<file path="src/rtl/div_pkg.sv">
// Shared types and constants for the divider request sequencer.
// The state enum and the divide-by-zero bypass pattern live here.
package div_pkg;

    typedef enum logic [2:0] {
        StIdle,
        StStart,
        StArm,
        StWait,
        StResp
    } state_e;

    localparam int unsigned MaxN = 32;

    // Sliced to N bits at the use site.
    localparam logic [MaxN-1:0] BypassQuotAllOnes = '1;

endpackage

</file>
<file path="src/rtl/div_sequencer_if.sv">
// Request, divider-side and response signals of div_sequencer.
// slave is the sequencer view; master is the surrounding environment view.
interface div_sequencer_if #(
    parameter int unsigned N = 4
) ();

    logic           req_valid;
    logic           req_ready;
    logic [N-1:0]   req_dividend;
    logic [N-1:0]   req_divisor;

    logic [N-1:0]   div_dividend;
    logic [N-1:0]   div_divisor;
    logic           div_start_n;
    logic [N-1:0]   div_quotient;
    logic [2*N-1:0] div_remainder;
    logic           div_done;
    logic           div_error;

    logic           rsp_valid;
    logic           rsp_ready;
    logic [N-1:0]   rsp_quotient;
    logic [2*N-1:0] rsp_remainder;
    logic           rsp_error;

    modport slave (
        input  req_valid, req_dividend, req_divisor,
        output req_ready,
        output div_dividend, div_divisor, div_start_n,
        input  div_quotient, div_remainder, div_done, div_error,
        output rsp_valid, rsp_quotient, rsp_remainder, rsp_error,
        input  rsp_ready
    );

    modport master (
        output req_valid, req_dividend, req_divisor,
        input  req_ready,
        input  div_dividend, div_divisor, div_start_n,
        output div_quotient, div_remainder, div_done, div_error,
        input  rsp_valid, rsp_quotient, rsp_remainder, rsp_error,
        output rsp_ready
    );

endinterface

</file>
<file path="src/rtl/div_req_fifo.sv">
// In-order request FIFO; pointers carry a wrap bit so full/empty need no counter.
// Push is ignored when full and pop when empty.
module div_req_fifo #(
    parameter int unsigned Width = 8,
    parameter int unsigned Depth = 4
) (
    input  logic                   clk_i,
    input  logic                   rst_ni,
    input  logic                   push_i,
    input  logic [Width-1:0]       wdata_i,
    input  logic                   pop_i,
    output logic [Width-1:0]       rdata_o,
    output logic                   full_o,
    output logic                   empty_o,
    output logic [$clog2(Depth):0] count_o
);

    localparam int unsigned AddrW = $clog2(Depth);

    logic [AddrW:0]   wr_ptr_q, wr_ptr_d;
    logic [AddrW:0]   rd_ptr_q, rd_ptr_d;
    logic [Width-1:0] mem_q [Depth];
    logic             do_push;
    logic             do_pop;

    always_comb begin
        full_o   = (wr_ptr_q[AddrW] != rd_ptr_q[AddrW]) &&
                   (wr_ptr_q[AddrW-1:0] == rd_ptr_q[AddrW-1:0]);
        empty_o  = (wr_ptr_q == rd_ptr_q);
        do_push  = push_i && !full_o;
        do_pop   = pop_i && !empty_o;
        wr_ptr_d = wr_ptr_q + {{AddrW{1'b0}}, do_push};
        rd_ptr_d = rd_ptr_q + {{AddrW{1'b0}}, do_pop};
        count_o  = wr_ptr_q - rd_ptr_q;
        rdata_o  = mem_q[rd_ptr_q[AddrW-1:0]];
    end

    always_ff @(posedge clk_i or negedge rst_ni) begin
        if (!rst_ni) begin
            wr_ptr_q <= '0;
            rd_ptr_q <= '0;
        end else begin
            wr_ptr_q <= wr_ptr_d;
            rd_ptr_q <= rd_ptr_d;
        end
    end

    // Storage needs no reset: entries are only read between push and pop.
    always_ff @(posedge clk_i) begin
        if (do_push) begin
            mem_q[wr_ptr_q[AddrW-1:0]] <= wdata_i;
        end
    end

endmodule

</file>
<file path="src/rtl/div_sequencer.sv">
// Buffers division requests and issues them one at a time to the iterative divider.
// Optional DIV_ZERO_BYPASS_EN answers divide-by-zero requests locally without issuing.
module div_sequencer
    import div_pkg::*;
#(
    parameter int unsigned N     = 4,
    parameter int unsigned DEPTH = 4
) (
    input  logic            clk,
    input  logic            rst,
    div_sequencer_if.slave  bus,
    output logic            busy
);

    state_e                 state_q, state_d;
    logic [N-1:0]           opa_q, opa_d;
    logic [N-1:0]           opb_q, opb_d;
    logic                   rsp_valid_q, rsp_valid_d;
    logic [N-1:0]           rsp_quot_q, rsp_quot_d;
    logic [2*N-1:0]         rsp_rem_q, rsp_rem_d;
    logic                   rsp_err_q, rsp_err_d;

    logic                   fifo_pop;
    logic [2*N-1:0]         fifo_rdata;
    logic                   fifo_full;
    logic                   fifo_empty;
    logic [$clog2(DEPTH):0] fifo_count;
    logic [N-1:0]           head_dividend;
    logic [N-1:0]           head_divisor;

    div_req_fifo #(
        .Width (2 * N),
        .Depth (DEPTH)
    ) u_fifo (
        .clk_i   (clk),
        .rst_ni  (rst),
        .push_i  (bus.req_valid),
        .wdata_i ({bus.req_dividend, bus.req_divisor}),
        .pop_i   (fifo_pop),
        .rdata_o (fifo_rdata),
        .full_o  (fifo_full),
        .empty_o (fifo_empty),
        .count_o (fifo_count)
    );

    assign head_dividend = fifo_rdata[2*N-1:N];
    assign head_divisor  = fifo_rdata[N-1:0];

    always_comb begin
        state_d     = state_q;
        opa_d       = opa_q;
        opb_d       = opb_q;
        rsp_valid_d = rsp_valid_q;
        rsp_quot_d  = rsp_quot_q;
        rsp_rem_d   = rsp_rem_q;
        rsp_err_d   = rsp_err_q;
        fifo_pop    = 1'b0;

        case (state_q)
            StIdle: begin
                if (!fifo_empty) begin
                    fifo_pop = 1'b1;
                    opa_d    = head_dividend;
                    opb_d    = head_divisor;
`ifdef DIV_ZERO_BYPASS_EN
                    if (head_divisor == '0) begin
                        rsp_valid_d = 1'b1;
                        rsp_quot_d  = BypassQuotAllOnes[N-1:0];
                        rsp_rem_d   = {{N{1'b0}}, head_dividend};
                        rsp_err_d   = 1'b1;
                        state_d     = StResp;
                    end else begin
                        state_d = StStart;
                    end
`else
                    state_d = StStart;
`endif
                end
            end
            StStart: state_d = StArm;
            // done may still be high from the previous operation here.
            StArm:   state_d = StWait;
            StWait: begin
                if (bus.div_done) begin
                    rsp_valid_d = 1'b1;
                    rsp_quot_d  = bus.div_quotient;
                    rsp_rem_d   = bus.div_remainder;
                    rsp_err_d   = bus.div_error;
                    state_d     = StResp;
                end
            end
            StResp: begin
                if (bus.rsp_ready) begin
                    rsp_valid_d = 1'b0;
                    state_d     = StIdle;
                end
            end
            default: state_d = StIdle;
        endcase
    end

    always_ff @(posedge clk or negedge rst) begin
        if (!rst) begin
            state_q     <= StIdle;
            opa_q       <= '0;
            opb_q       <= '0;
            rsp_valid_q <= 1'b0;
            rsp_quot_q  <= '0;
            rsp_rem_q   <= '0;
            rsp_err_q   <= 1'b0;
        end else begin
            state_q     <= state_d;
            opa_q       <= opa_d;
            opb_q       <= opb_d;
            rsp_valid_q <= rsp_valid_d;
            rsp_quot_q  <= rsp_quot_d;
            rsp_rem_q   <= rsp_rem_d;
            rsp_err_q   <= rsp_err_d;
        end
    end

    assign bus.req_ready     = !fifo_full;
    assign bus.div_dividend  = opa_q;
    assign bus.div_divisor   = opb_q;
    assign bus.div_start_n   = (state_q != StStart);
    assign bus.rsp_valid     = rsp_valid_q;
    assign bus.rsp_quotient  = rsp_quot_q;
    assign bus.rsp_remainder = rsp_rem_q;
    assign bus.rsp_error     = rsp_err_q;
    assign busy              = (state_q != StIdle) || (fifo_count != '0);

endmodule

</file>
<file path="src/flat_wrapper.sv">
// flat-port wrapper written by rule: the top's interface ports become plain ports
module div_sequencer_flat import div_pkg::*;
#(
    parameter int unsigned N     = 4,
    parameter int unsigned DEPTH = 4
)
  (clk, rst, busy, bus_req_valid, bus_req_dividend, bus_req_divisor, bus_req_ready, bus_div_dividend, bus_div_divisor, bus_div_start_n, bus_div_quotient, bus_div_remainder, bus_div_done, bus_div_error, bus_rsp_valid, bus_rsp_quotient, bus_rsp_remainder, bus_rsp_error, bus_rsp_ready);
  div_sequencer_if #(.N(N)) bus_i ();
  input  logic clk;
  input  logic rst;
  output logic busy;
  input wire logic [$bits(bus_i.req_valid)-1:0] bus_req_valid;
  input wire logic [$bits(bus_i.req_dividend)-1:0] bus_req_dividend;
  input wire logic [$bits(bus_i.req_divisor)-1:0] bus_req_divisor;
  output wire logic [$bits(bus_i.req_ready)-1:0] bus_req_ready;
  output wire logic [$bits(bus_i.div_dividend)-1:0] bus_div_dividend;
  output wire logic [$bits(bus_i.div_divisor)-1:0] bus_div_divisor;
  output wire logic [$bits(bus_i.div_start_n)-1:0] bus_div_start_n;
  input wire logic [$bits(bus_i.div_quotient)-1:0] bus_div_quotient;
  input wire logic [$bits(bus_i.div_remainder)-1:0] bus_div_remainder;
  input wire logic [$bits(bus_i.div_done)-1:0] bus_div_done;
  input wire logic [$bits(bus_i.div_error)-1:0] bus_div_error;
  output wire logic [$bits(bus_i.rsp_valid)-1:0] bus_rsp_valid;
  output wire logic [$bits(bus_i.rsp_quotient)-1:0] bus_rsp_quotient;
  output wire logic [$bits(bus_i.rsp_remainder)-1:0] bus_rsp_remainder;
  output wire logic [$bits(bus_i.rsp_error)-1:0] bus_rsp_error;
  input wire logic [$bits(bus_i.rsp_ready)-1:0] bus_rsp_ready;
  assign bus_i.req_valid = bus_req_valid;
  assign bus_i.req_dividend = bus_req_dividend;
  assign bus_i.req_divisor = bus_req_divisor;
  assign bus_req_ready = bus_i.req_ready;
  assign bus_div_dividend = bus_i.div_dividend;
  assign bus_div_divisor = bus_i.div_divisor;
  assign bus_div_start_n = bus_i.div_start_n;
  assign bus_i.div_quotient = bus_div_quotient;
  assign bus_i.div_remainder = bus_div_remainder;
  assign bus_i.div_done = bus_div_done;
  assign bus_i.div_error = bus_div_error;
  assign bus_rsp_valid = bus_i.rsp_valid;
  assign bus_rsp_quotient = bus_i.rsp_quotient;
  assign bus_rsp_remainder = bus_i.rsp_remainder;
  assign bus_rsp_error = bus_i.rsp_error;
  assign bus_i.rsp_ready = bus_rsp_ready;
  div_sequencer #(.N(N), .DEPTH(DEPTH)) u_core (.clk(clk), .rst(rst), .bus(bus_i), .busy(busy));
endmodule
</file>
<file path="config.mk">
export PLATFORM = ihp-sg13g2
export DESIGN_NAME = div_sequencer_flat
export DESIGN_NICKNAME = d
export VERILOG_FILES = /design/src/rtl/div_pkg.sv /design/src/rtl/div_sequencer_if.sv /design/src/rtl/div_req_fifo.sv /design/src/rtl/div_sequencer.sv /design/src/flat_wrapper.sv
export SDC_FILE = /design/constraint.sdc
export NUM_CORES = 1
export LEC_CHECK = 0
export ABC_CLOCK_PERIOD_IN_PS = 1300
export BUFFER_PORTS_ARGS = -buffer_cell sg13g2_buf_2
export CORE_MARGIN = 20
export CORE_UTILIZATION = 55
export CTS_CLUSTER_SIZE = 8
export DETAILED_ROUTE_END_ITERATION = 12
export GPL_TIMING_DRIVEN = 0
export PLACE_DENSITY_LB_ADDON = 0.2
export SLEW_MARGIN = 20
export SYNTH_ARGS = -nofsm -noshare
export SYNTH_HDL_FRONTEND = slang
export SYNTH_SLANG_ARGS = --single-unit
export TNS_END_PERCENT = 1
</file>
<file path="constraint.sdc">
create_clock -name clk -period 1.3 [get_ports clk]
set_clock_uncertainty 0.1 [all_clocks]
set_input_delay 0.26 -clock clk [delete_from_list [all_inputs] [get_ports clk]]
set_output_delay 0.26 -clock clk [all_outputs]
set_load 0.02 [all_outputs]
</file>
# Word level (Yosys, flattened, before mapping)
# Memories as Yosys holds them, arrays and structs flattened. A register that Yosys moved wholly into a read port is not among the register bits.
# Index checks and enable logic that the tools add are counted.
dict set report totals {
  out_inout_bits 25
  latch_bits 0
  romBits 0
  wordCells 49
  register_bits 23
  mem_count 1
  in_bits 26
  ram_bits 32
}
dict set report classes {
  n_reduce_logical 15
  muxes 11
  n_eq_ne 11
  n_shift 0
  addsub 3
  n_mul 0
  n_div 0
  bitwise_logic 1
  n_lt_le_gt_ge 0
}
# name words width rd rd_clocked_by_memory_dff wr line_no
set memory_table {}
lappend memory_table {u_core.u_fifo.mem_q 4 8 1 1 1 div_req_fifo.sv:22} ;# logic [Width-1:0] mem_q [Depth];
# op n
set ops {}
lappend ops {{3-bit case mux with 5 select lines} 1}
lappend ops {{3-bit 2-to-1 mux} 3}
lappend ops {{3-bit by 1-bit adder with 3-bit output} 2}
lappend ops {{3-bit by 2-bit == test with 1-bit output, second input constant} 2}
lappend ops {{1-bit 2-to-1 mux} 6}
lappend ops {{2-bit != test, second input constant} 3}
lappend ops {{3-bit AND reduction} 2}
lappend ops {{3-bit nonzero test} 2}
lappend ops {{2-bit AND reduction} 2}
lappend ops {{3-bit by 1-bit == test with 1-bit output, second input constant} 1}
lappend ops {{3-bit == test} 1}
lappend ops {{3-bit == test, second input constant} 1}
lappend ops {{1-bit logical AND} 3}
lappend ops {{1-bit logical NOT} 3}
lappend ops {{3-bit logical NOT} 1}
lappend ops {{3-bit by 1-bit != test with 1-bit output, second input constant} 1}
lappend ops {{3-bit subtractor} 1}
lappend ops {{2-bit == test} 1}
lappend ops {{1-bit case mux with 2 select lines} 1}
lappend ops {{2-bit nonzero test} 1}
lappend ops {{1-bit logical OR} 1}
lappend ops {{1-bit != test} 1}
lappend ops {{1-bit NOT} 1}

# Longest topological paths before layout
# Gate-level depths: netlist of run 1.
dict set report logic_depth {
  ltp_word 6
  mapped_depth 7
  depth_no_buf 4
}

# Modules after synthesis
# A second synthesis of run 1 with hierarchy kept.
dict set report hier_totals {
  cells_unflattened 190
  area_unflattened_um2 5038.6
}
# module cells_each seq_area_each_um2 area_per_inst_um2 instances
set modules_own_cells {}
lappend modules_own_cells {div_req_fifo 121 1861.6 3207.9 1}
lappend modules_own_cells {div_sequencer 69 1224.7 1830.7 1}

# Worst setup path before layout of run 1
# OpenSTA, ideal clock, no wires.
dict set report synth_path {
  kind {flip-flop to flip-flop}
  startpoint {reg u_core.u_fifo.rd_ptr_q[0]}
  endpoint {mem u_core.u_fifo.mem_q[3][0]}
  setup_time_ns 0.122
  stages_incl_launch_ff 8
  synth_period_minus_slack_ns 1.206
  t_required_ns 1.078
  path_buffers 3
  arrival_ns 0.984
  slack_ns 0.094
  cell_sequence {dfrbpq_1 -> buf_8 -> xor2_1 -> or3_1 -> buf_2 -> and4_1 -> buf_8 -> mux2_1}
}
dict set report synth_between {
  elab_chain_len 6
}
# item line_no
set synth_rtl {}
lappend synth_rtl {{start, declared} div_req_fifo.sv:21} ;# logic [AddrW:0] rd_ptr_q, rd_ptr_d;
lappend synth_rtl {{start signal, assigned} div_req_fifo.sv:44} ;# rd_ptr_q <= rd_ptr_d;
lappend synth_rtl {{2-bit == test} div_req_fifo.sv:28} ;# (wr_ptr_q[AddrW-1:0] == rd_ptr_q[AddrW-1:0]);
lappend synth_rtl {{1-bit logical AND} div_req_fifo.sv:27} ;# full_o = (wr_ptr_q[AddrW] != rd_ptr_q[AddrW]) &&
lappend synth_rtl {{1-bit logical NOT} -}
lappend synth_rtl {{net bus_req_ready} flat_wrapper.sv:15} ;# output wire logic [$bits(bus_i.req_ready)-1:0] bus_req_ready;
lappend synth_rtl {{1-bit logical AND} div_req_fifo.sv:30} ;# do_push = push_i && !full_o;
lappend synth_rtl {{1-bit 2-to-1 mux} div_req_fifo.sv:50} ;# if (do_push) begin
lappend synth_rtl {{1-bit 2-to-1 mux (not written as such)} div_req_fifo.sv:51} ;# mem_q[wr_ptr_q[AddrW-1:0]] <= wdata_i;
lappend synth_rtl {{end, declared} div_req_fifo.sv:22}
# The timed path passes the listed nets, and every way through them passes these cells.

# Worst setup path after layout of run 1
dict set report layout_path {
  startpoint {reg u_core.u_fifo.rd_ptr_q[0]}
  endpoint {out busy}
}
dict set report layout_between {
  elab_chain_len 3
}
# item line_no
set layout_rtl {}
lappend layout_rtl {{3-bit subtractor} div_req_fifo.sv:34} ;# count_o = wr_ptr_q - rd_ptr_q;
lappend layout_rtl {{3-bit nonzero test} div_sequencer.sv:130} ;# assign busy = (state_q != StIdle) || (fifo_count != '0);
lappend layout_rtl {{1-bit logical OR} div_sequencer.sv:130}
lappend layout_rtl {{end, declared} flat_wrapper.sv:11} ;# output logic busy;
# Every way passes these cells.

==> impl_results.html, run 1 <==
<table>
<tr><th>Metric</th><th>Value</th></tr>
<tr><th colspan="2">Run status</th></tr>
<tr><td>Result of the run</td><td>complete, but fails checks</td></tr>
<tr><td>Violations in the final reports</td><td>max-fanout violations, negative setup slack</td></tr>
<tr><th colspan="2">Min path</th></tr>
<tr><td>Worst min-delay path class</td><td>in2reg</td></tr>
<tr><td>Hold Path Origin</td><td>bus_div_remainder[0]</td></tr>
<tr><th colspan="2">Floorplanning</th></tr>
<tr><td>Ports placed on the boundary</td><td>51</td></tr>
<tr><td>Die W</td><td>~130 um</td></tr>
<tr><td>Starting density of the core</td><td>about 58%</td></tr>
<tr><td>Number of well-tap cells placed</td><td>0</td></tr>
<tr><td>FP Rows</td><td>24</td></tr>
<tr><td>Full die area</td><td>around 18,000 um2</td></tr>
<tr><td>Core area</td><td>about 8600 um2</td></tr>
<tr><td>Height of the chip</td><td>roughly 130 um</td></tr>
<tr><th colspan="2">Yosys</th></tr>
<tr><td>Synthesized area divided by synthesized cell count</td><td>~28 um2</td></tr>
<tr><td>Netlist area before placement</td><td>slightly below 5000 um2</td></tr>
<tr><td>Count of different cell masters after synthesis</td><td>24</td></tr>
<tr><td>Number of warnings issued by yosys</td><td>1</td></tr>
<tr><td>Simple-gate share of the synthesized area</td><td>~5.4%</td></tr>
<tr><td>Synthesized instance count</td><td>approximately 180</td></tr>
<tr><td>Sequential element share of the synthesized area</td><td>about 62%</td></tr>
<tr><td>Share of the synthesized area in compound gates (AO/OA/AOI/OAI)</td><td>less than 1%</td></tr>
<tr><td>Xor/xnor cell area share of the yosys netlist</td><td>about 2.9%</td></tr>
<tr><td>Number of flip-flops and latches in the synthesized netlist</td><td>63</td></tr>
<tr><td>Largest family of logic cells by synthesized area</td><td>multiplexers</td></tr>
<tr><td>Share of cell area taken by muxes after synthesis</td><td>between 20% and 30%</td></tr>
<tr><th colspan="2">Pwr</th></tr>
<tr><td>Power density relative to cell area</td><td>approximately 1300 nW/um2</td></tr>
<tr><td>Internal power consumption</td><td>about 6.6 mW</td></tr>
<tr><td>Pwr Total</td><td>8.52 mW</td></tr>
<tr><td>Switching power summed over all nets</td><td>about 1.9 mW</td></tr>
<tr><td>Logic pwr share</td><td>a little under a third</td></tr>
<tr><td>Static leakage</td><td>slightly below 200 nW</td></tr>
<tr><td>Share of total power in the clock network</td><td>between 10% and 20%</td></tr>
<tr><td>Register share of total power</td><td>between 50% and 60%</td></tr>
<tr><td>Switching share of power</td><td>between 20% and 30%</td></tr>
<tr><td>Maximum vdd ir drop</td><td>around 0.013 V</td></tr>
<tr><th colspan="2">Worst setup path</th></tr>
<tr><td>Worst path buffer plus inverter count</td><td>2</td></tr>
<tr><td>Startpoint kind of the worst setup timing path</td><td>flip-flop</td></tr>
<tr><td>Critical Path Stages</td><td>5</td></tr>
<tr><td>Setup Crit Path Kind</td><td>reg2out</td></tr>
<tr><td>Worst Path Arrival</td><td>1.00 ns</td></tr>
<tr><td>Setup slack of the most critical reg-to-reg path</td><td>0.05 ns</td></tr>
<tr><td>Slowest stage delay, CP</td><td>~0.19 ns</td></tr>
<tr><td>Origin of the worst setup path</td><td>u_core.u_fifo.rd_ptr_q[0]</td></tr>
<tr><td>Setup crit end</td><td>busy</td></tr>
<tr><td>CP cell instances</td><td>xor2_1 &gt; buf_1 &gt; nor3_2 &gt; nand2_1 &gt; buf_2</td></tr>
<tr><td>Largest fanout of any net on the critical path</td><td>2</td></tr>
<tr><td>Cell with the largest stage delay on the worst path</td><td>sg13g2_dfrbpq_2</td></tr>
<tr><td>Startpoint of the worst-slack reg-to-reg timing path</td><td>u_core.u_fifo.rd_ptr_q[0]</td></tr>
<tr><td>Number of cells traversed by the worst register-to-register path</td><td>7</td></tr>
<tr><td>Gate family responsible for the most delay along the worst path</td><td>buffers and inverters</td></tr>
<tr><td>Worst EP required</td><td>around 0.94 ns</td></tr>
<tr><td>Type of destination of the critical path</td><td>output pin</td></tr>
<tr><td>FF-to-FF End</td><td>u_core.u_fifo.mem_q[1][4]</td></tr>
<tr><th colspan="2">STA</th></tr>
<tr><td>Pins over their fanout limit</td><td>1</td></tr>
<tr><td>RSZ-0062 raised after global routing</td><td>true</td></tr>
<tr><td>Count of pins over their slew limit</td><td>0</td></tr>
<tr><td>Final hold violations</td><td>0</td></tr>
<tr><td>Min Hold Slack</td><td>approximately 0.020 ns</td></tr>
<tr><td>Relative max-transition margin</td><td>roughly nine tenths</td></tr>
<tr><td>Number of failing setup endpoints in the final timing report</td><td>2</td></tr>
<tr><td>Setup ws final</td><td>-0.0616 ns</td></tr>
<tr><td>Maximum clock frequency</td><td>between 700 and 800 MHz</td></tr>
<tr><td>Worst Max-Slew Pin Slew</td><td>between 0.2 and 0.3 ns</td></tr>
<tr><td>Clock period minus final worst setup slack</td><td>~1.4 ns</td></tr>
<tr><td>Part of the cycle the worst path needs</td><td>105%</td></tr>
<tr><th colspan="2">Placement</th></tr>
<tr><td>Number of I/O port buffers</td><td>50</td></tr>
<tr><td>HPWL after detailed placement</td><td>~6000 um</td></tr>
<tr><td>Setup slack after placement</td><td>-0.269 ns</td></tr>
<tr><td>Total cell area at the placement stage</td><td>5710 um2</td></tr>
<tr><td>Weighted congestion at the end of routability-driven global placement</td><td>0.475</td></tr>
<tr><th colspan="2">Detailed routing</th></tr>
<tr><td>Final routed DRC violation total</td><td>0</td></tr>
<tr><td>Routed wl Metal3</td><td>~3300 um</td></tr>
<tr><td>Routed Metal2 length</td><td>between 5000 and 6000 um</td></tr>
<tr><td>Total via count in the routed design</td><td>~1,700</td></tr>
<tr><td>Aggregate routed wire length</td><td>approximately 8700 um</td></tr>
<tr><td>Via count normalized by instance count</td><td>5.59</td></tr>
<tr><td>Post-route antenna net violation count</td><td>0</td></tr>
<tr><td>Average wire per cell in the routed design</td><td>28.8 um</td></tr>
<tr><td>Initial DRC Count</td><td>57</td></tr>
<tr><td>Count of TritonRoute iterations in the first routing pass</td><td>4</td></tr>
<tr><td>Metal4 wire len</td><td>130 um</td></tr>
<tr><th colspan="2">CTS</th></tr>
<tr><td>Total CTS buffers</td><td>17</td></tr>
<tr><td>Clock tree from TritonCTS</td><td>built</td></tr>
<tr><td>Insertion delay to the later sink of the worst-skew pair</td><td>roughly 0.33 ns</td></tr>
<tr><td>Clock Sinks</td><td>63</td></tr>
<tr><td>Deepest clock path buffer count</td><td>2</td></tr>
<tr><td>Number of levels in the clock H-tree</td><td>4</td></tr>
<tr><td>Clk Tree Root Cell</td><td>sg13g2_buf_4</td></tr>
<tr><td>Clock transition time at the flip-flop clock pins of the worst setup and hold paths</td><td>~0.030 ns</td></tr>
<tr><th colspan="2">Finish</th></tr>
<tr><td>Area of all placed cells without fillers</td><td>approximately 6400 um2</td></tr>
<tr><td>Synthesis-to-layout area growth</td><td>29.9%</td></tr>
<tr><td>Final-layout fill cell count</td><td>about 320</td></tr>
<tr><td>Final antenna diode count</td><td>0</td></tr>
<tr><td>Total area of multi-input combinational cells</td><td>~1700 um2</td></tr>
<tr><td>Net count reported at finish</td><td>329</td></tr>
<tr><td>Proportion of layout cells with a drive suffix above 1</td><td>29.5%</td></tr>
<tr><td>Footprint of the flip-flops and latches</td><td>~3100 um2</td></tr>
<tr><th colspan="2">Global routing</th></tr>
<tr><td>Wire length of the first global-routing pass</td><td>about 13,000 um</td></tr>
<tr><td>Antenna violations before repair</td><td>0</td></tr>
<tr><td>Total congestion overflow</td><td>0</td></tr>
<tr><td>Total global-route track usage</td><td>about 6.9%</td></tr>
<tr><td>Largest net degree at the start of global routing</td><td>17</td></tr>
<tr><td>Via count of the first global-routing pass</td><td>approximately 1,800</td></tr>
<tr><th colspan="2">Job</th></tr>
<tr><td>Max-cap violations</td><td>0</td></tr>
</table>
[kinds of logic (layout without fill, tap and decap cells)]
| kind of cell | Yosys count | in the layout |
|---|---|---|
| AO/OA/AOI/OAI | 2 | 2 |
| XOR/XNOR | 10 | 10 |
| buffers and inverters | 12 | 106 |
| flip-flops | 63 | 63 |
| multiplexers | 61 | 61 |
| other | 1 | 32 |
| AND/OR/NAND/NOR | 28 | 28 |
[per-layer routing]
| metal | up-vias | share of wire, % | track usage (%) |
|---|---|---|---|
| Metal5 | - | 0 | 0 |
| Metal4 | 0 | 1.5 | 0 |
| Metal3 | 12 | 38 | 9.83 |
| Metal2 | 763 | 60 | 19.1 |
| Metal1 | 913 | - | - |
[how the worst min path moves through the flow]
stage / endpoint / cells past startpoint
6_report: u_core.bus.rsp_remainder[0] / 2
5_1_grt: u_core.bus.rsp_quotient[1] / 2
4_1_cts: u_core.u_fifo.rd_ptr_q[0] / 1
3_5_place_dp: u_core.u_fifo.rd_ptr_q[2] / 1
3_3_place_gp: u_core.bus.rsp_valid / 2
2_1_floorplan: u_core.u_fifo.wr_ptr_q[2] / 1
[metrics by stage]
stage                     util, %  instances  TNS, ns
after floorplan                 -        208        0
after global placement       65.7        258        0
after detailed placement     66.6        268    -7.12
after CTS                    72.3        289   -0.717
after global routing         75.1        302   -0.808
final                        75.1        302  -0.0961
[power groups by stage]
| stage | Combinational (mW) | Clock (mW) | Sequential (mW) |
|---|---|---|---|
| after floorplan | 1.63 | 0 | 4.45 |
| after global placement | 2.32 | 0 | 4.36 |
| after detailed placement | 2.42 | 0 | 4.38 |
| after CTS | 2.55 | 1.46 | 4.37 |
| after global routing | 2.91 | 1.55 | 4.44 |
| final | 2.72 | 1.44 | 4.36 |
[flip-flops by register name, indices dropped and copies added (netlist names), 3 cells and up]
signal	count
u_core.bus.div_dividend	4
u_core.bus.div_divisor	4
u_core.bus.rsp_quotient	4
u_core.bus.rsp_remainder	8
u_core.state_q	3
u_core.u_fifo.mem_q	32
u_core.u_fifo.rd_ptr_q	3
u_core.u_fifo.wr_ptr_q	3
[final cells by class]
type	instances	share of cell area, %
timing repair buffer	77	12.9
clock buffer	17	6.08
multi-input combinational	101	26.6
clock inverter	1	0.0845
inverter	2	0.169
sequential	63	48.0
tie	32	3.60
buffer	9	2.53
[timing repair]
action                                  in CTS  in global routing
endpoints found under the setup margin      25                 48
hold endpoints to repair                     0                  8
resized for setup                           14                  9
hold buffers                                 0                  8
pin swaps                                    5                  5
gates cloned                                 0                  0
setup buffers                                4                  5
[cell usage after synthesis]
| cell | count | share of area [%] |
|---|---|---|
| sg13g2_and3_1 | 1 | 0.26 |
| sg13g2_and4_1 | 2 | 0.59 |
| sg13g2_buf_1 | 1 | 0.15 |
| sg13g2_buf_2 | 3 | 0.55 |
| sg13g2_buf_4 | 2 | 0.59 |
| sg13g2_buf_8 | 4 | 1.9 |
| sg13g2_dfrbpq_1 | 63 | 62 |
| sg13g2_inv_1 | 2 | 0.22 |
| sg13g2_mux2_1 | 53 | 19 |
| sg13g2_mux4_1 | 8 | 6.1 |
| sg13g2_nand2_1 | 7 | 1.0 |
| sg13g2_nand2b_1 | 2 | 0.37 |
| sg13g2_nand3_1 | 2 | 0.37 |
| sg13g2_nand3b_1 | 2 | 0.51 |
| sg13g2_nand4_1 | 2 | 0.44 |
| sg13g2_nor2_1 | 4 | 0.59 |
| sg13g2_nor2b_1 | 1 | 0.18 |
| sg13g2_nor2b_2 | 1 | 0.26 |
| sg13g2_nor3_1 | 3 | 0.55 |
| sg13g2_o21ai_1 | 2 | 0.37 |
| sg13g2_or3_1 | 1 | 0.26 |
| sg13g2_tiehi | 1 | 0.15 |
| sg13g2_xnor2_1 | 5 | 1.5 |
| sg13g2_xor2_1 | 5 | 1.5 |
[layout by cell type (no fill, tap or decap), drive strengths merged, types with 3 or more instances in the layout]
cell type / count
xor2: 5
dfrbpq: 63
nand2: 7
nor2: 4
tiehi: 32
dlygate4sd3: 8
mux2: 53
xnor2: 5
inv: 3
nor3: 3
mux4: 8
buf: 95
No activity file was read; power rests on OpenSTA's default activity.
==> inputs of run 2 (changes only) <==
--- a/config.mk
+++ b/config.mk
@@ -17,4 +17,4 @@
 export SYNTH_ARGS = -nofsm -noshare
 export SYNTH_HDL_FRONTEND = slang
 export SYNTH_SLANG_ARGS = --single-unit
-export TNS_END_PERCENT = 1
+export TNS_END_PERCENT = 10
==> impl_results.html, run 2 (synthesized netlist as in run 1, its figures left out) <==
<table>
<tr><th>Metric</th><th>Value</th></tr>
<tr><th colspan="2">Finish</th></tr>
<tr><td>Most common library cell in the layout ignoring fill and taps</td><td>sg13g2_dfrbpq_1</td></tr>
<tr><td>Proportion of layout cells with a drive suffix above 1</td><td>~30%</td></tr>
<tr><td>Synthesis-to-layout area growth</td><td>28.5%</td></tr>
<tr><td>Net count reported at finish</td><td>325</td></tr>
<tr><td>Final antenna diode count</td><td>0</td></tr>
<tr><td>Max FFs per register</td><td>32</td></tr>
<tr><td>Non-filler instance count after layout</td><td>~300</td></tr>
<tr><td>Most used cells in the layout excluding fill and tap cells</td><td>sg13g2_dfrbpq_1, sg13g2_mux2_1, sg13g2_buf_2, sg13g2_tiehi, sg13g2_buf_8</td></tr>
<tr><th colspan="2">CTS</th></tr>
<tr><td>Number of levels in the clock H-tree</td><td>4</td></tr>
<tr><td>Clk Tree Root Cell</td><td>sg13g2_buf_4</td></tr>
<tr><td>Clock transition time at the flip-flop clock pins of the worst setup and hold paths</td><td>0.03 ns</td></tr>
<tr><td>Clock tree from TritonCTS</td><td>built</td></tr>
<tr><td>Insertion delay to the later sink of the worst-skew pair</td><td>0.33 ns</td></tr>
<tr><td>Deepest clock path buffer count</td><td>2</td></tr>
<tr><td>Clock Sinks</td><td>63</td></tr>
<tr><td>Total CTS buffers</td><td>17</td></tr>
<tr><th colspan="2">Global routing</th></tr>
<tr><td>Largest net degree at the start of global routing</td><td>17</td></tr>
<tr><td>Via count of the first global-routing pass</td><td>roughly 1,800</td></tr>
<tr><td>Wire length of the first global-routing pass</td><td>roughly 13,000 um</td></tr>
<tr><td>Metal2 Use GR</td><td>about a fifth</td></tr>
<tr><td>Antenna violations before repair</td><td>0</td></tr>
<tr><td>Layer carrying the most global-route usage</td><td>Metal2</td></tr>
<tr><td>Total congestion overflow</td><td>0</td></tr>
<tr><td>Metal4 routing resource usage after global routing</td><td>0%</td></tr>
<tr><td>Global routing Metal3 resource utilization</td><td>about 9.9%</td></tr>
<tr><td>Total global-route track usage</td><td>a little under 7%</td></tr>
<tr><th colspan="2">Floorplanning</th></tr>
<tr><td>Ports placed on the boundary</td><td>51</td></tr>
<tr><td>Core area</td><td>~8600 um2</td></tr>
<tr><td>Full die area</td><td>18,200 um2</td></tr>
<tr><td>Height of the chip</td><td>135 um</td></tr>
<tr><td>Number of well-tap cells placed</td><td>0</td></tr>
<tr><td>Starting density of the core</td><td>57.8%</td></tr>
<tr><td>FP Rows</td><td>24</td></tr>
<tr><td>Die W</td><td>~130 um</td></tr>
<tr><th colspan="2">STA</th></tr>
<tr><td>Worst Max-Slew Pin Slew</td><td>around 0.27 ns</td></tr>
<tr><td>Pins over their fanout limit</td><td>1</td></tr>
<tr><td>Part of the cycle the worst path needs</td><td>101%</td></tr>
<tr><td>Relative max-transition margin</td><td>roughly nine tenths</td></tr>
<tr><td>Setup ws final</td><td>-0.00850 ns</td></tr>
<tr><td>Final hold violations</td><td>0</td></tr>
<tr><td>Clock period minus final worst setup slack</td><td>between 1 and 1.5 ns</td></tr>
<tr><td>Count of pins over their slew limit</td><td>0</td></tr>
<tr><td>RSZ-0062 raised after global routing</td><td>true</td></tr>
<tr><td>Maximum clock frequency</td><td>roughly 760 MHz</td></tr>
<tr><td>Min Hold Slack</td><td>slightly above 0.02 ns</td></tr>
<tr><td>Number of failing setup endpoints in the final timing report</td><td>2</td></tr>
<tr><th colspan="2">Pwr</th></tr>
<tr><td>Static leakage</td><td>roughly 200 nW</td></tr>
<tr><td>Power density relative to cell area</td><td>about 1300 nW/um2</td></tr>
<tr><td>Maximum vdd ir drop</td><td>about 0.0098 V</td></tr>
<tr><th colspan="2">Placement</th></tr>
<tr><td>HPWL after detailed placement</td><td>~6000 um</td></tr>
<tr><td>Number of I/O port buffers</td><td>50</td></tr>
<tr><td>Weighted congestion at the end of routability-driven global placement</td><td>0.475</td></tr>
<tr><td>Number of cells after detailed placement</td><td>268</td></tr>
<tr><th colspan="2">Worst setup path</th></tr>
<tr><td>Largest fanout of any net on the critical path</td><td>3</td></tr>
<tr><td>Worst EP required</td><td>0.94 ns</td></tr>
<tr><td>Slowest stage delay, CP</td><td>0.20 ns</td></tr>
<tr><td>Setup Crit Path Kind</td><td>reg2out</td></tr>
<tr><td>Startpoint kind of the worst setup timing path</td><td>flip-flop</td></tr>
<tr><td>Cell with the largest stage delay on the worst path</td><td>sg13g2_dfrbpq_2</td></tr>
<tr><td>Worst Path Arrival</td><td>~0.95 ns</td></tr>
<tr><td>Type of destination of the critical path</td><td>output pin</td></tr>
<tr><td>CP cell instances</td><td>xor2_1 &gt; nor3_2 &gt; nand2_1 &gt; buf_2</td></tr>
<tr><th colspan="2">Run status</th></tr>
<tr><td>Result of the run</td><td>complete, but fails checks</td></tr>
<tr><td>Violations in the final reports</td><td>max-fanout violations, negative setup slack</td></tr>
<tr><th colspan="2">Detailed routing</th></tr>
<tr><td>Initial DRC Count</td><td>~70</td></tr>
<tr><td>Routed Metal2 length</td><td>between 5000 and 6000 um</td></tr>
<tr><td>Metal4 wire len</td><td>about 13 um</td></tr>
<tr><td>Routed wl Metal3</td><td>around 3300 um</td></tr>
<tr><td>Average wire per cell in the routed design</td><td>between 20 and 30 um</td></tr>
<tr><td>Via count normalized by instance count</td><td>5.51</td></tr>
<tr><td>Total via count in the routed design</td><td>roughly 1,600</td></tr>
<tr><td>Aggregate routed wire length</td><td>roughly 8500 um</td></tr>
<tr><td>Count of TritonRoute iterations in the first routing pass</td><td>4</td></tr>
<tr><td>Final routed DRC violation total</td><td>0</td></tr>
<tr><td>Post-route antenna net violation count</td><td>0</td></tr>
<tr><th colspan="2">Min path</th></tr>
<tr><td>Worst min-delay path class</td><td>in2reg</td></tr>
<tr><th colspan="2">Job</th></tr>
<tr><td>Max-cap violations</td><td>0</td></tr>
</table>
[run 2: changes by cell type in the layout (fill, tap and decap cells not counted), sizes merged]
| cell | previous run | this run |
|---|---|---|
| buf | 95 | 91 |
[run 2: power by group]
part,switching [mW],internal (mW)
clock,0.512,0.927
combinational,1.01,1.57
sequential,0.371,3.99
total,1.90,6.49
[run 2: area by class of cell]
type,count,area (um2)
clock buffer,17,392
buffer,8,140
inverter,2,10.9
clock inverter,1,5.44
fill,326,2210
multi-input combinational,101,1710
timing repair buffer,74,780
sequential,63,3100
tie,32,232
[run 2: path summary, 6_finish.rpt]
check                                              endpoint                 startpoint  slack (ns)  cells after the start
worst max-delay path                                   busy  u_core.u_fifo.rd_ptr_q[0]      -0.008                      4
worst max register to register    u_core.u_fifo.mem_q[1][4]  u_core.u_fifo.rd_ptr_q[0]        0.01                      6
max in group asynchronous        u_core.bus.rsp_quotient[1]                        rst        0.12                      5
worst min-delay path            u_core.bus.rsp_remainder[0]       bus_div_remainder[0]        0.02                      2
min in group asynchronous         u_core.bus.div_divisor[3]                        rst        0.30                      2
worst min register to register    u_core.u_fifo.rd_ptr_q[2]  u_core.u_fifo.rd_ptr_q[2]        0.19                      1
[run 2: stage by stage]
stage          setup WS (ns)  cell area [um2]  total power [mW]  utilization, %  setup TNS, ns
3_3_place_gp          0.0404             5640              6.68            65.7              0
4_1_cts              -0.0570             6210              8.40            72.4         -0.120
6_report            -0.00850             6370              8.38            74.3        -0.0168
5_1_grt              -0.0765             6370              8.76            74.3          -1.06
3_5_place_dp          -0.269             5710              6.80            66.6          -7.12
2_1_floorplan         0.0944             5180              6.08               -              0
[run 2: what timing repair did]
item                       in CTS  in global routing
gates resized for setup        15                  9
hold endpoints to repair        0                  8
pin swaps                       6                  5
setup buffers                   5                  1
setup endpoints to repair      25                 48
hold buffers                    0                  8
[run 2: routing by layer]
layer / vias to the layer above / part of all wire [%]
Metal5: - / 0
Metal4: 0 / 0.15
Metal3: 4 / 39
Metal2: 736 / 61
Metal1: 903 / -
[run 2: worst max-delay path, delay by kind of cell (launching register included)]
kind                      cells  cell delay [ns]
xor gates and xnor gates      1             0.13
DFF                           1             0.20
and+or+nand+nor               2             0.19
buffers and inverters         1             0.11
==> inputs of run 3 (changes only) <==
--- a/config.mk
+++ b/config.mk
@@ -7,12 +7,13 @@
 export LEC_CHECK = 0
 export ABC_CLOCK_PERIOD_IN_PS = 1300
 export BUFFER_PORTS_ARGS = -buffer_cell sg13g2_buf_2
+export CORE_ASPECT_RATIO = 0.5
 export CORE_MARGIN = 20
 export CORE_UTILIZATION = 55
 export CTS_CLUSTER_SIZE = 8
 export DETAILED_ROUTE_END_ITERATION = 12
 export GPL_TIMING_DRIVEN = 0
-export PLACE_DENSITY_LB_ADDON = 0.2
+export PLACE_DENSITY = 0.81
 export SLEW_MARGIN = 20
 export SYNTH_ARGS = -nofsm -noshare
 export SYNTH_HDL_FRONTEND = slang
==> impl_results.html, run 3 (synthesized netlist as in run 1, its figures left out) <==
<table>
<tr><th>Metric</th><th>Value</th></tr>
<tr><th colspan="2">Run status</th></tr>
<tr><td>Result of the run</td><td>complete, but fails checks</td></tr>
<tr><td>Violations in the final reports</td><td>max-fanout violations, negative setup slack</td></tr>
<tr><th colspan="2">Floorplanning</th></tr>
<tr><td>Full die area</td><td>18,700 um2</td></tr>
<tr><td>Starting density of the core</td><td>57.6%</td></tr>
<tr><td>Die W</td><td>about 170 um</td></tr>
<tr><td>FP Rows</td><td>17</td></tr>
<tr><td>Height of the chip</td><td>between 100 and 150 um</td></tr>
<tr><td>Number of well-tap cells placed</td><td>0</td></tr>
<tr><td>Ports placed on the boundary</td><td>about 50</td></tr>
<tr><td>Core area</td><td>around 8600 um2</td></tr>
<tr><th colspan="2">Finish</th></tr>
<tr><td>Final-layout fill cell count</td><td>approximately 330</td></tr>
<tr><td>Max FFs per register</td><td>32</td></tr>
<tr><td>Area of all placed cells without fillers</td><td>between 6000 and 7000 um2</td></tr>
<tr><td>Most common library cell in the layout ignoring fill and taps</td><td>sg13g2_dfrbpq_1</td></tr>
<tr><td>Most used cells in the layout excluding fill and tap cells</td><td>sg13g2_dfrbpq_1, sg13g2_buf_2, sg13g2_mux2_1, sg13g2_tiehi, sg13g2_buf_8</td></tr>
<tr><td>Total area of multi-input combinational cells</td><td>roughly 1700 um2</td></tr>
<tr><td>Synthesis-to-layout area growth</td><td>26.9%</td></tr>
<tr><td>Final antenna diode count</td><td>0</td></tr>
<tr><td>Non-filler instance count after layout</td><td>slightly below 300</td></tr>
<tr><td>Proportion of layout cells with a drive suffix above 1</td><td>a little under a third</td></tr>
<tr><td>Net count reported at finish</td><td>between 300 and 400</td></tr>
<tr><td>Footprint of the flip-flops and latches</td><td>3100 um2</td></tr>
<tr><th colspan="2">Detailed routing</th></tr>
<tr><td>Routed wl Metal3</td><td>roughly 4100 um</td></tr>
<tr><td>Via count normalized by instance count</td><td>slightly below 6</td></tr>
<tr><td>Average wire per cell in the routed design</td><td>about 29 um</td></tr>
<tr><td>Aggregate routed wire length</td><td>between 8000 and 9000 um</td></tr>
<tr><td>Post-route antenna net violation count</td><td>0</td></tr>
<tr><td>Metal4 wire len</td><td>approximately 160 um</td></tr>
<tr><td>Count of TritonRoute iterations in the first routing pass</td><td>4</td></tr>
<tr><td>Initial DRC Count</td><td>40</td></tr>
<tr><td>Final routed DRC violation total</td><td>0</td></tr>
<tr><td>Routed Metal2 length</td><td>4210 um</td></tr>
<tr><td>Total via count in the routed design</td><td>around 1,800</td></tr>
<tr><th colspan="2">Worst setup path</th></tr>
<tr><td>Setup slack of the most critical reg-to-reg path</td><td>-0.02 ns</td></tr>
<tr><td>Largest fanout of any net on the critical path</td><td>3</td></tr>
<tr><td>Cell with the largest stage delay on the worst path</td><td>sg13g2_dfrbpq_2</td></tr>
<tr><td>CP most frequent cell</td><td>sg13g2_buf_2</td></tr>
<tr><td>Worst EP required</td><td>around 0.94 ns</td></tr>
<tr><td>CP cell instances</td><td>xor2_1 &gt; buf_2 &gt; nor3_2 &gt; nand2_1 &gt; buf_2</td></tr>
<tr><td>Worst Path Arrival</td><td>1.00 ns</td></tr>
<tr><td>Startpoint kind of the worst setup timing path</td><td>flip-flop</td></tr>
<tr><td>Setup Crit Path Kind</td><td>reg2out</td></tr>
<tr><td>Type of destination of the critical path</td><td>output pin</td></tr>
<tr><td>Slowest stage delay, CP</td><td>around 0.19 ns</td></tr>
<tr><th colspan="2">STA</th></tr>
<tr><td>Part of the cycle the worst path needs</td><td>104%</td></tr>
<tr><td>Post-Route Setup TNS</td><td>-0.132 ns</td></tr>
<tr><td>Setup ws final</td><td>-0.0568 ns</td></tr>
<tr><td>Pins over their fanout limit</td><td>1</td></tr>
<tr><td>Final hold violations</td><td>0</td></tr>
<tr><td>RSZ-0062 raised after global routing</td><td>true</td></tr>
<tr><td>Number of failing setup endpoints in the final timing report</td><td>3</td></tr>
<tr><td>Count of pins over their slew limit</td><td>0</td></tr>
<tr><td>Clock period minus final worst setup slack</td><td>roughly 1.4 ns</td></tr>
<tr><td>Maximum clock frequency</td><td>roughly 740 MHz</td></tr>
<tr><td>Worst Max-Slew Pin Slew</td><td>0.284 ns</td></tr>
<tr><td>Relative max-transition margin</td><td>88.7%</td></tr>
<tr><th colspan="2">Pwr</th></tr>
<tr><td>Switching power summed over all nets</td><td>between 1.5 and 2 mW</td></tr>
<tr><td>Register share of total power</td><td>between 50% and 60%</td></tr>
<tr><td>Switching share of power</td><td>between 20% and 30%</td></tr>
<tr><td>Static leakage</td><td>201 nW</td></tr>
<tr><td>Share of total power in the clock network</td><td>between 10% and 20%</td></tr>
<tr><td>Maximum vdd ir drop</td><td>between 0.01 and 0.015 V</td></tr>
<tr><td>Power density relative to cell area</td><td>1350 nW/um2</td></tr>
<tr><td>Internal power consumption</td><td>around 6.5 mW</td></tr>
<tr><td>Logic pwr share</td><td>32.0%</td></tr>
<tr><th colspan="2">CTS</th></tr>
<tr><td>Total CTS buffers</td><td>17</td></tr>
<tr><td>Number of levels in the clock H-tree</td><td>4</td></tr>
<tr><td>Clock transition time at the flip-flop clock pins of the worst setup and hold paths</td><td>0.03 ns</td></tr>
<tr><td>Insertion delay to the later sink of the worst-skew pair</td><td>between 0.3 and 0.4 ns</td></tr>
<tr><td>Deepest clock path buffer count</td><td>2</td></tr>
<tr><td>Number of hold buffers added after CTS</td><td>0</td></tr>
<tr><td>Clock Sinks</td><td>63</td></tr>
<tr><td>Clk Tree Root Cell</td><td>sg13g2_buf_4</td></tr>
<tr><td>Clock tree from TritonCTS</td><td>built</td></tr>
<tr><th colspan="2">Min path</th></tr>
<tr><td>Worst min-delay path class</td><td>in2reg</td></tr>
<tr><th colspan="2">Placement</th></tr>
<tr><td>Number of I/O port buffers</td><td>50</td></tr>
<tr><td>HPWL after detailed placement</td><td>between 6000 and 7000 um</td></tr>
<tr><td>Weighted congestion at the end of routability-driven global placement</td><td>between 0.5 and 0.6</td></tr>
<tr><td>Number of cells after detailed placement</td><td>approximately 270</td></tr>
<tr><td>Total cell area at the placement stage</td><td>5710 um2</td></tr>
<tr><th colspan="2">Global routing</th></tr>
<tr><td>Via count of the first global-routing pass</td><td>1,937</td></tr>
<tr><td>Total global-route track usage</td><td>6.50%</td></tr>
<tr><td>Antenna violations before repair</td><td>0</td></tr>
<tr><td>Largest net degree at the start of global routing</td><td>17</td></tr>
<tr><td>Wire length of the first global-routing pass</td><td>13,100 um</td></tr>
<tr><td>Total congestion overflow</td><td>0</td></tr>
<tr><th colspan="2">Job</th></tr>
<tr><td>Max-cap violations</td><td>0</td></tr>
</table>
## run 3: critical path: cells and delay by family, from the launching register on
| kind | cells | cell delay (ns) |
|---|---|---|
| buffers and inverters | 2 | 0.21 |
| and+or+nand+nor | 2 | 0.16 |
| DFF | 1 | 0.19 |
| xor gates and xnor gates | 1 | 0.12 |
## run 3: routing by layer
metal | track usage (%) | vias up | share of wire [%]
Metal1 | - | 903 | -
Metal2 | 15.4 | 829 | 50
Metal3 | 11.2 | 26 | 49
Metal4 | 0 | 0 | 1.8
Metal5 | 0 | - | 0
## run 3: path summary, 6_finish.rpt
| path | startpoint | endpoint | cells after the start |
|---|---|---|---|
| min | bus_div_quotient[3] | u_core.bus.rsp_quotient[3] | 2 |
| max | u_core.u_fifo.rd_ptr_q[0] | busy | 5 |
| max reg2reg | u_core.u_fifo.rd_ptr_q[0] | u_core.state_q[0] | 11 |
| min in group asynchronous | rst | u_core.state_q[2] | 2 |
| max in group asynchronous | rst | u_core.bus.div_dividend[1] | 3 |
| min reg2reg | u_core.bus.rsp_remainder[1] | u_core.bus.rsp_remainder[1] | 1 |
## run 3: through the flow
step	hold WS (ns)	power (mW)	setup slack, ns	utilization [%]
floorplan	0.182	6.08	0.0944	-
global placement	0.189	6.68	0.0473	65.5
detailed placement	0.203	6.80	-0.291	66.4
CTS	0.0199	8.43	-0.109	72.5
global route	0.00241	8.86	-0.114	73.1
finish	0.0330	8.51	-0.0568	73.1
## run 3: power by group through the flow
stage	Sequential (mW)	Clock, mW	Combinational [mW]
after floorplan	4.45	0	1.63
after global placement	4.32	0	2.36
after detailed placement	4.37	0	2.43
after CTS	4.34	1.46	2.63
after global routing	4.42	1.55	2.90
final	4.35	1.44	2.72
## run 3: timing repair
item,CTS,global route
gates resized for setup,13,12
pin swaps,5,3
setup buffers,13,1
setup endpoints to repair,31,25
endpoints found under the hold margin,0,0
## run 3: area by class of cell
type                    instances  area share [%]
plain buffers                   9            2.37
clock buffers                  17            6.23
clock inverters                 1          0.0865
inverters                       2           0.173
multi-input cells             101            27.3
flip-flops and latches         63            49.2
tie cells                      32            3.69
repair buffers                 72            11.0
